**config.mk**
```make
export PLATFORM = asap7
export DESIGN_NAME = nibble_sub_seq
export DESIGN_NICKNAME = d
export VERILOG_FILES = /design/src/rtl/nibble_sub_seq.sv
export SDC_FILE = /design/constraint.sdc
export NUM_CORES = 1
export LEC_CHECK = 0
export BUFFER_PORTS_ARGS = -buffer_cell BUFx4_ASAP7_75t_R
export CAP_MARGIN = 0
export CORE_MARGIN = 1
export CORE_UTILIZATION = 30
export CORNER = WC
export CTS_CLUSTER_SIZE = 24
export DETAILED_ROUTE_END_ITERATION = 12
export HOLD_SLACK_MARGIN = 12.0
export PLACE_DENSITY = 0.51
export RECOVER_POWER = 50
export SETUP_SLACK_MARGIN = 15.0
export SLEW_MARGIN = 15
export SYNTH_ARGS = -nofsm -noshare
export SYNTH_HDL_FRONTEND = slang
export SYNTH_SLANG_ARGS = --single-unit
export TNS_END_PERCENT = 100
```
**constraint.sdc**
```tcl
# times in ps, capacitances in fF
create_clock -name clk -period 970 [get_ports clk]
set_clock_uncertainty 20 [all_clocks]
set_input_delay 0 -clock clk [delete_from_list [all_inputs] [get_ports clk]]
set_output_delay 0 -clock clk [all_outputs]
set_load 1 [all_outputs]
```
**src/rtl/nibble_sub_seq.sv**
```systemverilog
// Nibble-serial subtractor: diff = a - b - bin, one 4-bit nibble per cycle,
// with valid/ready handshakes on operand accept and result delivery.
module nibble_sub_seq #(
  parameter int NIBBLES = 4
) (
  input  logic                 clk,
  input  logic                 reset,
  input  logic                 start_valid,
  output logic                 start_ready,
  input  logic [4*NIBBLES-1:0] a,
  input  logic [4*NIBBLES-1:0] b,
  input  logic                 bin,
  output logic                 res_valid,
  input  logic                 res_ready,
  output logic [4*NIBBLES-1:0] diff,
  output logic                 bout,
  output logic                 zero,
  output logic                 ovf,
  output logic                 busy
);

  localparam int W  = 4 * NIBBLES;
  localparam int CW = (NIBBLES > 1) ? $clog2(NIBBLES) : 1;
  localparam logic [CW-1:0] LAST = CW'(NIBBLES - 1);

  typedef enum logic [1:0] {
    IDLE,
    RUN,
    DONE
  } state_t;

  state_t          state, state_nx;
  logic [W-1:0]    a_r, b_r;
  logic            borrow_r;
  logic [CW-1:0]   cnt;
  logic [W-1:0]    diff_r;
  logic            bout_r, zero_r, ovf_r;

  logic [3:0]      a_nib, b_nib, d_nib;
  logic [4:0]      brw;
  logic            nib_bout;
  logic [W-1:0]    diff_nx;

  always_ff @(posedge clk) begin
    if (reset) state <= IDLE;
    else       state <= state_nx;
  end

  always_comb begin
    state_nx = state;
    case (state)
      IDLE:    if (start_valid) state_nx = RUN;
      RUN:     if (cnt == LAST) state_nx = DONE;
      DONE:    if (res_ready)   state_nx = IDLE;
      default: state_nx = IDLE;
    endcase
  end

  always_comb begin
    start_ready = (state == IDLE);
    res_valid   = (state == DONE);
    busy        = (state == RUN);
  end

  always_comb begin
    a_nib = '0;
    b_nib = '0;
    for (int unsigned k = 0; k < NIBBLES; k++) begin
      if (cnt == CW'(k)) begin
        a_nib = a_r[4*k +: 4];
        b_nib = b_r[4*k +: 4];
      end
    end
  end

  // Bit-level borrow ripple inside the current nibble.
  always_comb begin
    brw    = '0;
    d_nib  = '0;
    brw[0] = borrow_r;
    for (int unsigned i = 0; i < 4; i++) begin
      d_nib[i]   = a_nib[i] ^ b_nib[i] ^ brw[i];
      brw[i+1]   = (~a_nib[i] & b_nib[i]) | (~(a_nib[i] ^ b_nib[i]) & brw[i]);
    end
    nib_bout = brw[4];
  end

  always_comb begin
    diff_nx = diff_r;
    for (int unsigned k = 0; k < NIBBLES; k++) begin
      if (cnt == CW'(k)) diff_nx[4*k +: 4] = d_nib;
    end
  end

  // Flags are taken from diff_nx so they reflect the final nibble on DONE entry.
  always_ff @(posedge clk) begin
    if (reset) begin
      a_r      <= '0;
      b_r      <= '0;
      borrow_r <= 1'b0;
      cnt      <= '0;
      diff_r   <= '0;
      bout_r   <= 1'b0;
      zero_r   <= 1'b0;
      ovf_r    <= 1'b0;
    end else begin
      case (state)
        IDLE: begin
          if (start_valid) begin
            a_r      <= a;
            b_r      <= b;
            borrow_r <= bin;
            cnt      <= '0;
          end
        end
        RUN: begin
          diff_r   <= diff_nx;
          borrow_r <= nib_bout;
          if (cnt == LAST) begin
            bout_r <= nib_bout;
            zero_r <= (diff_nx == '0);
            ovf_r  <= (a_r[W-1] ^ b_r[W-1]) & (diff_nx[W-1] ^ a_r[W-1]);
          end else begin
            cnt <= cnt + 1'b1;
          end
        end
        default: ;
      endcase
    end
  end

  always_comb begin
    diff = diff_r;
    bout = bout_r;
    zero = zero_r;
    ovf  = ovf_r;
  end

endmodule

```
# Word level (Yosys, flattened, before mapping)
# Index checks and enable logic that the tools add are counted.
# W data, S select, Z words.
# word_totals
register_bits	56
latchBits	0
mem_bits_rw	0
rom_bits	0
in_bits	37
wordCells	80
memories	0
# op_classes
add_sub_neg	1
mul	0
div_mod_pow	0
magnitude_cmp	0
n_eq_ne	9
n_shift	0
mux	21
bitwise_logic	31
n_reduce_logical	9
# ops
operator	n
$mux W4	12
$logic_not A16 Y1	1
$mux W2	5
$xor A1 B1 Y1	10
$and A1 B1 Y1	9
$not A1 Y1	8
$eq A2 B2 Y1 const B	3
$pmux W2 S3	1
$reduce_and A2 Y1	3
$reduce_and A3 Y1	2
$eq A2 B1 Y1 const B	2
$logic_not A2 Y1	2
$ne A2 B1 Y1 const B	2
$ne A2 B2 Y1 const B	2
$or A1 B1 Y1	4
$pmux W2 S2	1
$add A2 B1 Y2 const B	1
$pmux W1 S2	1
$reduce_bool A2 Y1	1
$mux W1	1

# Logic depth before layout (Yosys ltp)
# Gate-level depths: netlist (run 1).
# logic_depth
ltp_word	17
depth_mapped	17
mapped_depth_nobuf	15

# Worst setup path before layout (run 1)
# OpenSTA, ideal clock, no wires.
# synth_timing
path_kind	reg-to-reg
from	register cnt[0]
to	register zero_r, in the netlist zero
setup_time_ps	27.3
t_arrival_ps	802.1
t_required_ps	922.7
path_slack_ps	120.6
path_stages_with_launch	18
period_less_slack_ps	849.4
cell_sequence	DFFHQNx1 BUFx6f BUFx2 NAND2x1 OA211x2 AO21x1 FAx1 FAx1 INVx1 FAx1 INVx1 FAx1 INVx1 AND4x1 OR3x1 AND4x1 AO32x1 BUFx3
# synth_between
elab_chain_cells	16
# synth_lines
element	line	text
start: declaration	35	logic [CW-1:0] cnt;
start signal: assignment	124	cnt <= cnt + 1'b1;
$logic_not A2 Y1	69, 91	
$mux W4 (4 in a row)	69	if (cnt == CW'(k)) begin
$xor A1 B1 Y1	82, 83	
$not A1 Y1	83	brw[i+1] = (~a_nib[i] & b_nib[i]) | (~(a_nib[i] ^ b_nib[i]) & brw[i]);
$and A1 B1 Y1	83	
$or A1 B1 Y1	83	
$and A1 B1 Y1	83	
$or A1 B1 Y1	83	
$and A1 B1 Y1	83	
$or A1 B1 Y1	83	
$xor A1 B1 Y1	82	d_nib[i] = a_nib[i] ^ b_nib[i] ^ brw[i];
$mux W4	91	if (cnt == CW'(k)) diff_nx[4*k +: 4] = d_nib;
$logic_not A16 Y1	121	zero_r <= (diff_nx == '0);
end signal: assignment	121	
end: declaration	37	logic bout_r, zero_r, ovf_r;
# Parallel ways exist; a longest one is shown, timed or not.
# A chain may end at the register's enable or synchronous reset.

# Worst setup path after layout (run 1)
# Ends and elaborated chain as after synthesis.

==> results.cfg, run 1 <==
[final_layout]
area_growth_pct = 27.5
diodes = 0
drive_gt1_frac = 0.573
stdcell_count = 571
fin_nets = 523

[sta]
report.final.slew_viol_count = 30
slew_headroom = -0.113
finalHoldViolCount = 0
setup_viol = 0
final.min_clock_period_ps = 819
post-route-period-util = 0.844
rsz0062_at_grt = false
tightest_slew_ps = 356
fmax_mhz = 1220
setup-tns-final_ps = 0

[global_routing]
grt_usage = 0.0594
grt_pass1_vias = 3314
grt_max_degree = 54
grt_overflow = 0
grt_first_pass_wirelength_mm = 1.53

[setup_path]
cp_cell_sequence = BUFx2, NAND2x1, OA211x2, AO21x1, FAx1, INVx1, FAx1, INVx1, FAx1, INVx1, AND4x1, OR3x1, AND4x1, AO32x1
crit_type = reg2reg
critPathBufInv = 4
arrival_ps = 870
critPathMaxStageDelay_ps = 158
worst_setup_path_end_kind = flop
crit_path_start_kind = flop
path_max_fanout = 23
cp_top_family = buffers and inverters
critPathRequiredTime_ps = 1021
cp_slowest_cell = DFFHQNx2

[drt]
antenna_left = 0
drcViolationCount = 0
dr.pass1.iters = 4
wirelength_um = 928
drtIter0Drc = 119
num_vias = 3361
detail_route.wl_per_cell_um = 1.63
routed_via_density = 5.89

[yosys]
syn-cell-area_um2 = 44.6
ys_ff_latch = 56
yosysSeqAreaShare = 0.366
syn_area_per_cell_um2 = 0.119
yosysUniqueCellTypes = 30
syn-num-nets = 415
synth_cells = 374
synth_ff_type = DFFHQNx1
async_flop_share = 0
yosys_warnings = 1

[placed_design]
post-place-cells = 455
gp_congestion = 0.529
dp_hpwl_um = 666
port_buffers = 58

[clocking]
clock_sinks = 56
cts_tree = done
cts_max_level = 2
root_buffer = BUFx4
clkTransAtPathRegs_ps = 46
clk_latency_ps = 88
cts_buffers = 5
clock_path_buffers = 2

[run_status]
status = finished, violations left
violations = slew limit

[floorplan]
dieArea_um2 = 201
start_util = 0.309
num_io_pins = 59
die_w_um = 14.2
rows = 44
die_h_um = 14.2
core_um2 = 144

[pwr]
p_seq_frac = 0.447
p_int_uw = 97.9
p_switching_uw = 37.7
peakVddDrop_uv = 734
p_comb_frac = 0.314
p_leak_nw = 749
swShare = 0.277
clockPowerShare = 0.238
pwr_density_cell_nw_per_um2 = 2400

[flow_run]
max_cap_violations = 0

[hold_path]
min_path_type = in2reg
[area by class of cell]
type                            instances  area [um2]
Timing Repair Buffer                  172        14.2
Clock buffer                            8        1.04
Multi-Input combinational cell        199        20.6
Tap cell                               88        2.57
Fill cell                             746        87.4
Sequential cell                        56        16.3
Inverter                               48        2.11
[cells in the mapped netlist (all sizes together) (2+ instances only)]
cell type / n / area (um2)
OR3: 6 / 0.525
FA: 4 / 0.816
AO32: 3 / 0.350
BUF: 71 / 5.41
AND2: 12 / 1.28
OA21: 4 / 0.408
OA211: 60 / 7.00
OR2: 16 / 1.40
AO21: 26 / 2.27
NAND2: 35 / 3.12
DFFHQN: 56 / 16.3
NOR2: 7 / 0.671
AND3: 11 / 0.977
AOI211: 2 / 0.350
INV: 48 / 2.14
AND4: 6 / 0.612
[placed cells by master (no fill, tap or decap)]
cell type	n
BUFx2	114
BUFx4	63
OA211x2	60
DFFHQNx1	55
INVx1	47
NAND2x1	35
AO21x1	26
OR2x2	16
AND3x1	10
AND2x2	8
NOR2x1	7
OR3x1	6
AND4x1	6
AND2x4	4
OA21x2	4
FAx1	4
AO32x1	3
AOI211x1	2
BUFx10	2
INVx2	1
OAI21x1	1
AND3x2	1
AOI21x1	1
AO221x1	1
XNOR2x2	1
AO33x2	1
OAI22x1	1
AND5x1	1
BUFx4f	1
DFFHQNx2	1
[metal layers]
layer	part of all wire	track usage	wire (um)	vias up
M1	-	-	-	1416
M2	0.44	0.138	410	1778
M3	0.46	0.115	429	137
M4	0.065	0.0206	60	30
M5	0.029	0.0157	27	0
M6	0	0	0	0
M7	0	0	0	-
[state kept, by name, indices dropped and copies added (netlist names)]
name      flops
ovf           1
b_r          16
a_r          16
cnt           2
state         2
borrow_r      1
bout          1
zero          1
diff         16
[worst min-delay path: stages]
cell	delay [ps]
BUFx4	34
INVx1	12
AND3x1	35
AO21x1	22
AO221x1	32
INVx1	11
[power groups by stage]
stage | sequential [mW] | combinational, mW | clock [mW]
after floorplan | 0.0624 | 0.0313 | 0
after global placement | 0.0634 | 0.0366 | 0
after detailed placement | 0.0634 | 0.0366 | 0
after CTS | 0.0611 | 0.0428 | 0.0330
after global routing | 0.0613 | 0.0454 | 0.0344
final | 0.0610 | 0.0429 | 0.0325
[kinds of logic after synthesis]
logic type / Yosys count / share of synthesized area
adder cells (fa/ha/maj): 4 / 0.0183
AO/OA/AOI/OAI: 100 / 0.248
flip-flops: 56 / 0.366
AND/OR/NAND/NOR: 94 / 0.195
XOR/XNOR: 1 / 0.00359
buffers and inverters: 119 / 0.169
[repair_timing]
| item | 4_1_cts | 5_1_grt |
|---|---|---|
| setup buffers | 0 | 0 |
| endpoints found under the hold margin | 36 | 2 |
| resized for setup | 0 | 0 |
| hold buffers | 102 | 6 |
[path summary, 6_finish.rpt]
kind	from	to	slack, ps	depth (start not counted)
max	cnt[0]$_SDFFE_PP0P_	zero$_SDFFE_PP0P_	151	14
min	bin	borrow_r$_SDFFE_PP0P_	13	6
max reg2reg	cnt[0]$_SDFFE_PP0P_	zero$_SDFFE_PP0P_	151	14
min reg2reg	zero$_SDFFE_PP0P_	zero$_SDFFE_PP0P_	82	2
[per-stage QoR]
stage | hold WS, ps | instance area [um2] | util | total power [mW] | setup slack (ps)
after floorplan | -28.7 | 44.6 | - | 0.0937 | 121
after global placement | 15.5 | 48.1 | 0.334 | 0.100 | 163
after detailed placement | 16.0 | 48.1 | 0.334 | 0.0999 | 150
after CTS | -52.0 | 56.6 | 0.392 | 0.137 | 149
after global routing | 12.3 | 56.9 | 0.394 | 0.141 | 116
final | 12.8 | 56.9 | 0.394 | 0.136 | 151
Note: power is estimated with default switching activity, not from simulation.
==> run 2: changes to the inputs <==
clock period = 770 ps   (was 970 ps; I/O delays follow)
==> run 2 against run 1 <==
Net effect:
- first-iteration DRC count shrank 43%
- critical path type unchanged
- non-clock buffer count up 13
- sequential share of layout area decreased by 0.39 points
- cell count up 2.3%
- routed wire length is 4.2% higher
- combinational power grew 32%
- fmax increased by 11%
- largest cell class unchanged
- the run still ends with slew limit unresolved
- register-to-register slack got worse by 120 ps
- critical endpoint unchanged
- die area stayed put
==> results.cfg, run 2 (synthesis results as in run 1) <==
[run_status]
status = finished, violations left
violations = slew limit

[final_layout]
nFillCells = 805
final_cell_mix = BUFx2, BUFx4, OA211x2
fin_nets = 536
design_area_um2 = 57.7
utilization = 0.400
diodes = 0
stdcell_count = 584
area_growth_pct = 29.3
drive_gt1_frac = 0.585
final_common_cell = BUFx2

[sta]
setup_viol = 0
hold-worst-slack_ps = 17.3
finalHoldViolCount = 0
setup_ws_ps = 31.0
setup-tns-final_ps = 0
final.min_clock_period_ps = 739
rsz0062_at_grt = true
post-route-period-util = 0.960
fmax_mhz = 1350
slew_headroom = -0.198
tightest_slew_ps = 383
report.final.slew_viol_count = 31

[global_routing]
grt_overflow = 0
grt_first_pass_wirelength_mm = 1.54
grt_pass1_vias = 3318
grt_usage = 0.0605
grt_max_degree = 45

[clocking]
clkTransAtPathRegs_ps = 45
root_buffer = BUFx4
cts_buffers = 5
cts_max_level = 2
clock_path_buffers = 2
cts_tree = done
clock_sinks = 56
clk_latency_ps = 86

[placed_design]
port_buffers = 58
dp_hpwl_um = 696
post-place-cells = 462
place_area_um2 = 48.8
gp_congestion = 0.560
dp_slack_ps = 24.5

[floorplan]
start_util = 0.309
die_w_um = 14.2
core_um2 = 144
num_io_pins = 59
rows = 44
dieArea_um2 = 201
die_h_um = 14.2

[drt]
wl_m4_um = 61
wl_m3_um = 480
drtIter0Drc = 68
wirelength_um = 967
dr.pass1.iters = 3
detail_route.wl_per_cell_um = 1.66
highest_layer = M5
drcViolationCount = 0
antenna_left = 0
num_vias = 3399
routed_via_density = 5.82
m2_length_um = 398

[hold_path]
hold_end = cnt[1]$_SDFFE_PP0P_
hold_depth = 6
min_from = reset
min_path_type = in2reg

[setup_path]
worst_setup_path_end_kind = flop
cp_slowest_cell = DFFHQNx2
critPathLaunch = cnt[0]$_SDFFE_PP0P_
r2r-start = cnt[0]$_SDFFE_PP0P_
crit_path_start_kind = flop
rrSetupSlack_ps = 31
arrival_ps = 784
critPathRequiredTime_ps = 815
crit_type = reg2reg
r2r-end = zero$_SDFFE_PP0P_
cp_cell_sequence = BUFx2, BUFx4f, NAND2x1, OA211x2, AO21x1, FAx1, INVx1, FAx1, INVx1, FAx1, INVx1, AND4x1, OR3x1, AND4x1, AO32x1
path_max_fanout = 9
reg2regPathDepth = 15
critPathMaxStageDelay_ps = 98

[pwr]
p_total_uw = 167
peakVddDrop_uv = 684
pwr_density_cell_nw_per_um2 = 2890
p_leak_nw = 761

[flow_run]
max_cap_violations = 0
-- run 2: worst max-delay path, delay by kind of cell, from the launching register on --
| family | cells | cell delay (ps) |
|---|---|---|
| buf+inv | 5 | 178 |
| fa+ha+maj | 3 | 160 |
| compound gates | 3 | 131 |
| simple gates | 4 | 130 |
| flops | 1 | 98 |
-- run 2: area by class of cell --
| type | instances | area (um2) | share of cell area |
|---|---|---|---|
| clock buffer | 8 | 0.773 | 0.0134 |
| inverter | 48 | 2.11 | 0.0366 |
| multi-input combinational | 199 | 20.6 | 0.357 |
| sequential | 56 | 16.3 | 0.283 |
| tap | 88 | 2.57 | 0.0445 |
| timing repair buffer | 185 | 15.3 | 0.265 |
-- run 2: power by group --
part	switching (mW)	total (mW)	internal, mW
clock network	0.0206	0.0336	0.0131
logic	0.0241	0.0568	0.0321
registers	0.00303	0.0763	0.0731
total	0.0477	0.167	0.118
-- run 2: timing repair --
action / in CTS / in global routing
hold buffers: 102 / 6
setup buffers: 0 / 6
gates resized for setup: 0 / 1
setup endpoints to repair: 0 / 2
endpoints found under the hold margin: 37 / 2
-- run 2: layer usage --
metal  up-vias  global-route usage
M5           0              0.0149
M2        1797               0.136
M4          31              0.0206
M7           -                   0
M3         129               0.122
M6           0                   0
M1        1442                   -
-- run 2: how the worst max path moves through the flow --
| stage | to | cells after the start |
|---|---|---|
| after CTS | zero$_SDFFE_PP0P_ | 14 |
| after global placement | zero$_SDFFE_PP0P_ | 14 |
| after detailed placement | zero$_SDFFE_PP0P_ | 14 |
| after floorplan | zero$_SDFFE_PP0P_ | 17 |
| final | zero$_SDFFE_PP0P_ | 15 |
| after global routing | zero$_SDFFE_PP0P_ | 16 |
==> run 3: changes to the inputs <==
CORE_UTILIZATION = 45   (was 30)
PLACE_DENSITY = 0.69   (was 0.51)
==> run 3 against run 2 <==
Net effect:
- the run still ends with slew limit unresolved
- count of clock-buffer cells in the layout decreased by 3
- clock power decreased by 15%
- cell count rose by 1.2%
- register-to-register slack worse by 9.8 ps
- sequential power up 0.5%
- global-route usage grew 2.1 points
- fmax is 1.3% lower
- combinational power grew 2%
==> results.cfg, run 3 (synthesis results as in run 1) <==
[floorplan]
start_util = 0.464
core_um2 = 96.1
num_io_pins = 59
dieArea_um2 = 143
die_h_um = 12.0
die_w_um = 12.0
rows = 36

[drt]
drcViolationCount = 0
drtIter0Drc = 94
routed_via_density = 6.00
wl_m3_um = 493
wl_m4_um = 74
num_vias = 3547
dr.pass1.iters = 4
m2_length_um = 356
wirelength_um = 955
detail_route.wl_per_cell_um = 1.62
antenna_left = 0

[run_status]
status = finished, violations left
violations = slew limit

[setup_path]
rrSetupSlack_ps = 21
critPathLaunch = cnt[0]$_SDFFE_PP0P_
worst_setup_path_end_kind = flop
crit_type = reg2reg
cp_common_cell = FAx1
cp_slowest_cell = DFFHQNx2
critPathMaxStageDelay_ps = 136
cp_cell_sequence = BUFx2, OA211x2, AO21x1, FAx1, FAx1, INVx1, FAx1, INVx1, FAx1, INVx1, AND4x1, OR3x1, AND4x1, AO32x1
arrival_ps = 797
crit_path_start_kind = flop
path_max_fanout = 8
critPathRequiredTime_ps = 818
r2r-start = cnt[0]$_SDFFE_PP0P_

[global_routing]
grt_max_degree = 54
grt_pass1_vias = 3326
grt_first_pass_wirelength_mm = 1.48
grt_usage = 0.0813
grt_overflow = 0

[clocking]
clock_sinks = 56
clock_path_buffers = 2
clk_latency_ps = 92
clkTransAtPathRegs_ps = 78
root_buffer = BUFx2
cts_max_level = 2
cts_buffers = 5
cts_tree = done

[placed_design]
gp_congestion = 0.522
port_buffers = 58
dp_hpwl_um = 613

[sta]
slew_headroom = -0.184
setup-tns-final_ps = 0
tightest_slew_ps = 379
post-route-period-util = 0.972
final.min_clock_period_ps = 749
fmax_mhz = 1340
finalHoldViolCount = 0
report.final.slew_viol_count = 32
setup_viol = 0
rsz0062_at_grt = true

[pwr]
peakVddDrop_uv = 968
pwr_density_cell_nw_per_um2 = 2770
p_leak_nw = 783
p_total_uw = 163

[final_layout]
fin_nets = 559
nFillCells = 493
final_cell_mix = BUFx2, OA211x2, BUFx4
area_growth_pct = 32.0
drive_gt1_frac = 0.605
final_common_cell = BUFx2
diodes = 0

[flow_run]
max_cap_violations = 0

[hold_path]
min_from = start_valid
min_path_type = in2reg
## run 3: cell types whose count changed in the layout (fill, tap and decap cells not counted), sizes merged
cell,delta
BUF,+20
INV,+3
## run 3: cell type report
cell class                 count  area, um2  share of cell area
multi-input combinational    199       20.7               0.352
timing repair buffer         208       17.0               0.289
sequential                    56       16.3               0.278
inverter                      48       2.11              0.0359
tap                           72       2.10              0.0357
clock buffer                   5      0.365             0.00619
clock inverter                 3      0.219             0.00371
## run 3: power by group
part / leakage (nW) / total [mW] / internal [mW] / switching, mW
sequential: 153 / 0.0767 / 0.0733 / 0.00324
combinational: 623 / 0.0577 / 0.0329 / 0.0241
clock: 7.90 / 0.0285 / 0.00677 / 0.0217
total: 783 / 0.163 / 0.113 / 0.0491
## run 3: metal layers
layer | global-route usage | up-vias | part of all wire
M1 | - | 1488 | -
M2 | 0.174 | 1828 | 0.37
M3 | 0.174 | 191 | 0.52
M4 | 0.0253 | 40 | 0.077
M5 | 0.0217 | 0 | 0.032
M6 | 0 | 0 | 0
M7 | 0 | - | 0
## run 3: what timing repair did
item,CTS,global route
hold endpoints to repair,36,26
endpoints found under the setup margin,1,1
hold buffers,101,35
resized for setup,0,1
setup buffers,4,0
pin swaps,0,1
## run 3: metrics by stage
stage	util	area [um2]	hold slack [ps]	cells	worst slack [ps]
final	0.613	58.9	14.6	591	21.2
after global routing	0.613	58.9	12.0	591	1.31
after CTS	0.587	56.4	-62.6	556	19.2
after detailed placement	0.501	48.1	13.8	443	15.8
after global placement	0.501	48.1	13.2	443	31.9
after floorplan	-	45.0	-28.7	374	-52.5
## run 3: final timing paths
path                                              end  cells after the start
worst max-delay path                zero$_SDFFE_PP0P_                     14
worst min-delay path            borrow_r$_SDFFE_PP0P_                      6
worst max register to register      zero$_SDFFE_PP0P_                     14
worst min register to register      zero$_SDFFE_PP0P_                      2
## run 3: critical path, delay by kind of cell (launching register included)
| kind | cells | cell delay (ps) |
|---|---|---|
| compound gates | 3 | 123 |
| fa+ha+maj | 4 | 196 |
| buf+inv | 4 | 136 |
| flops | 1 | 136 |
| simple gates | 3 | 114 |
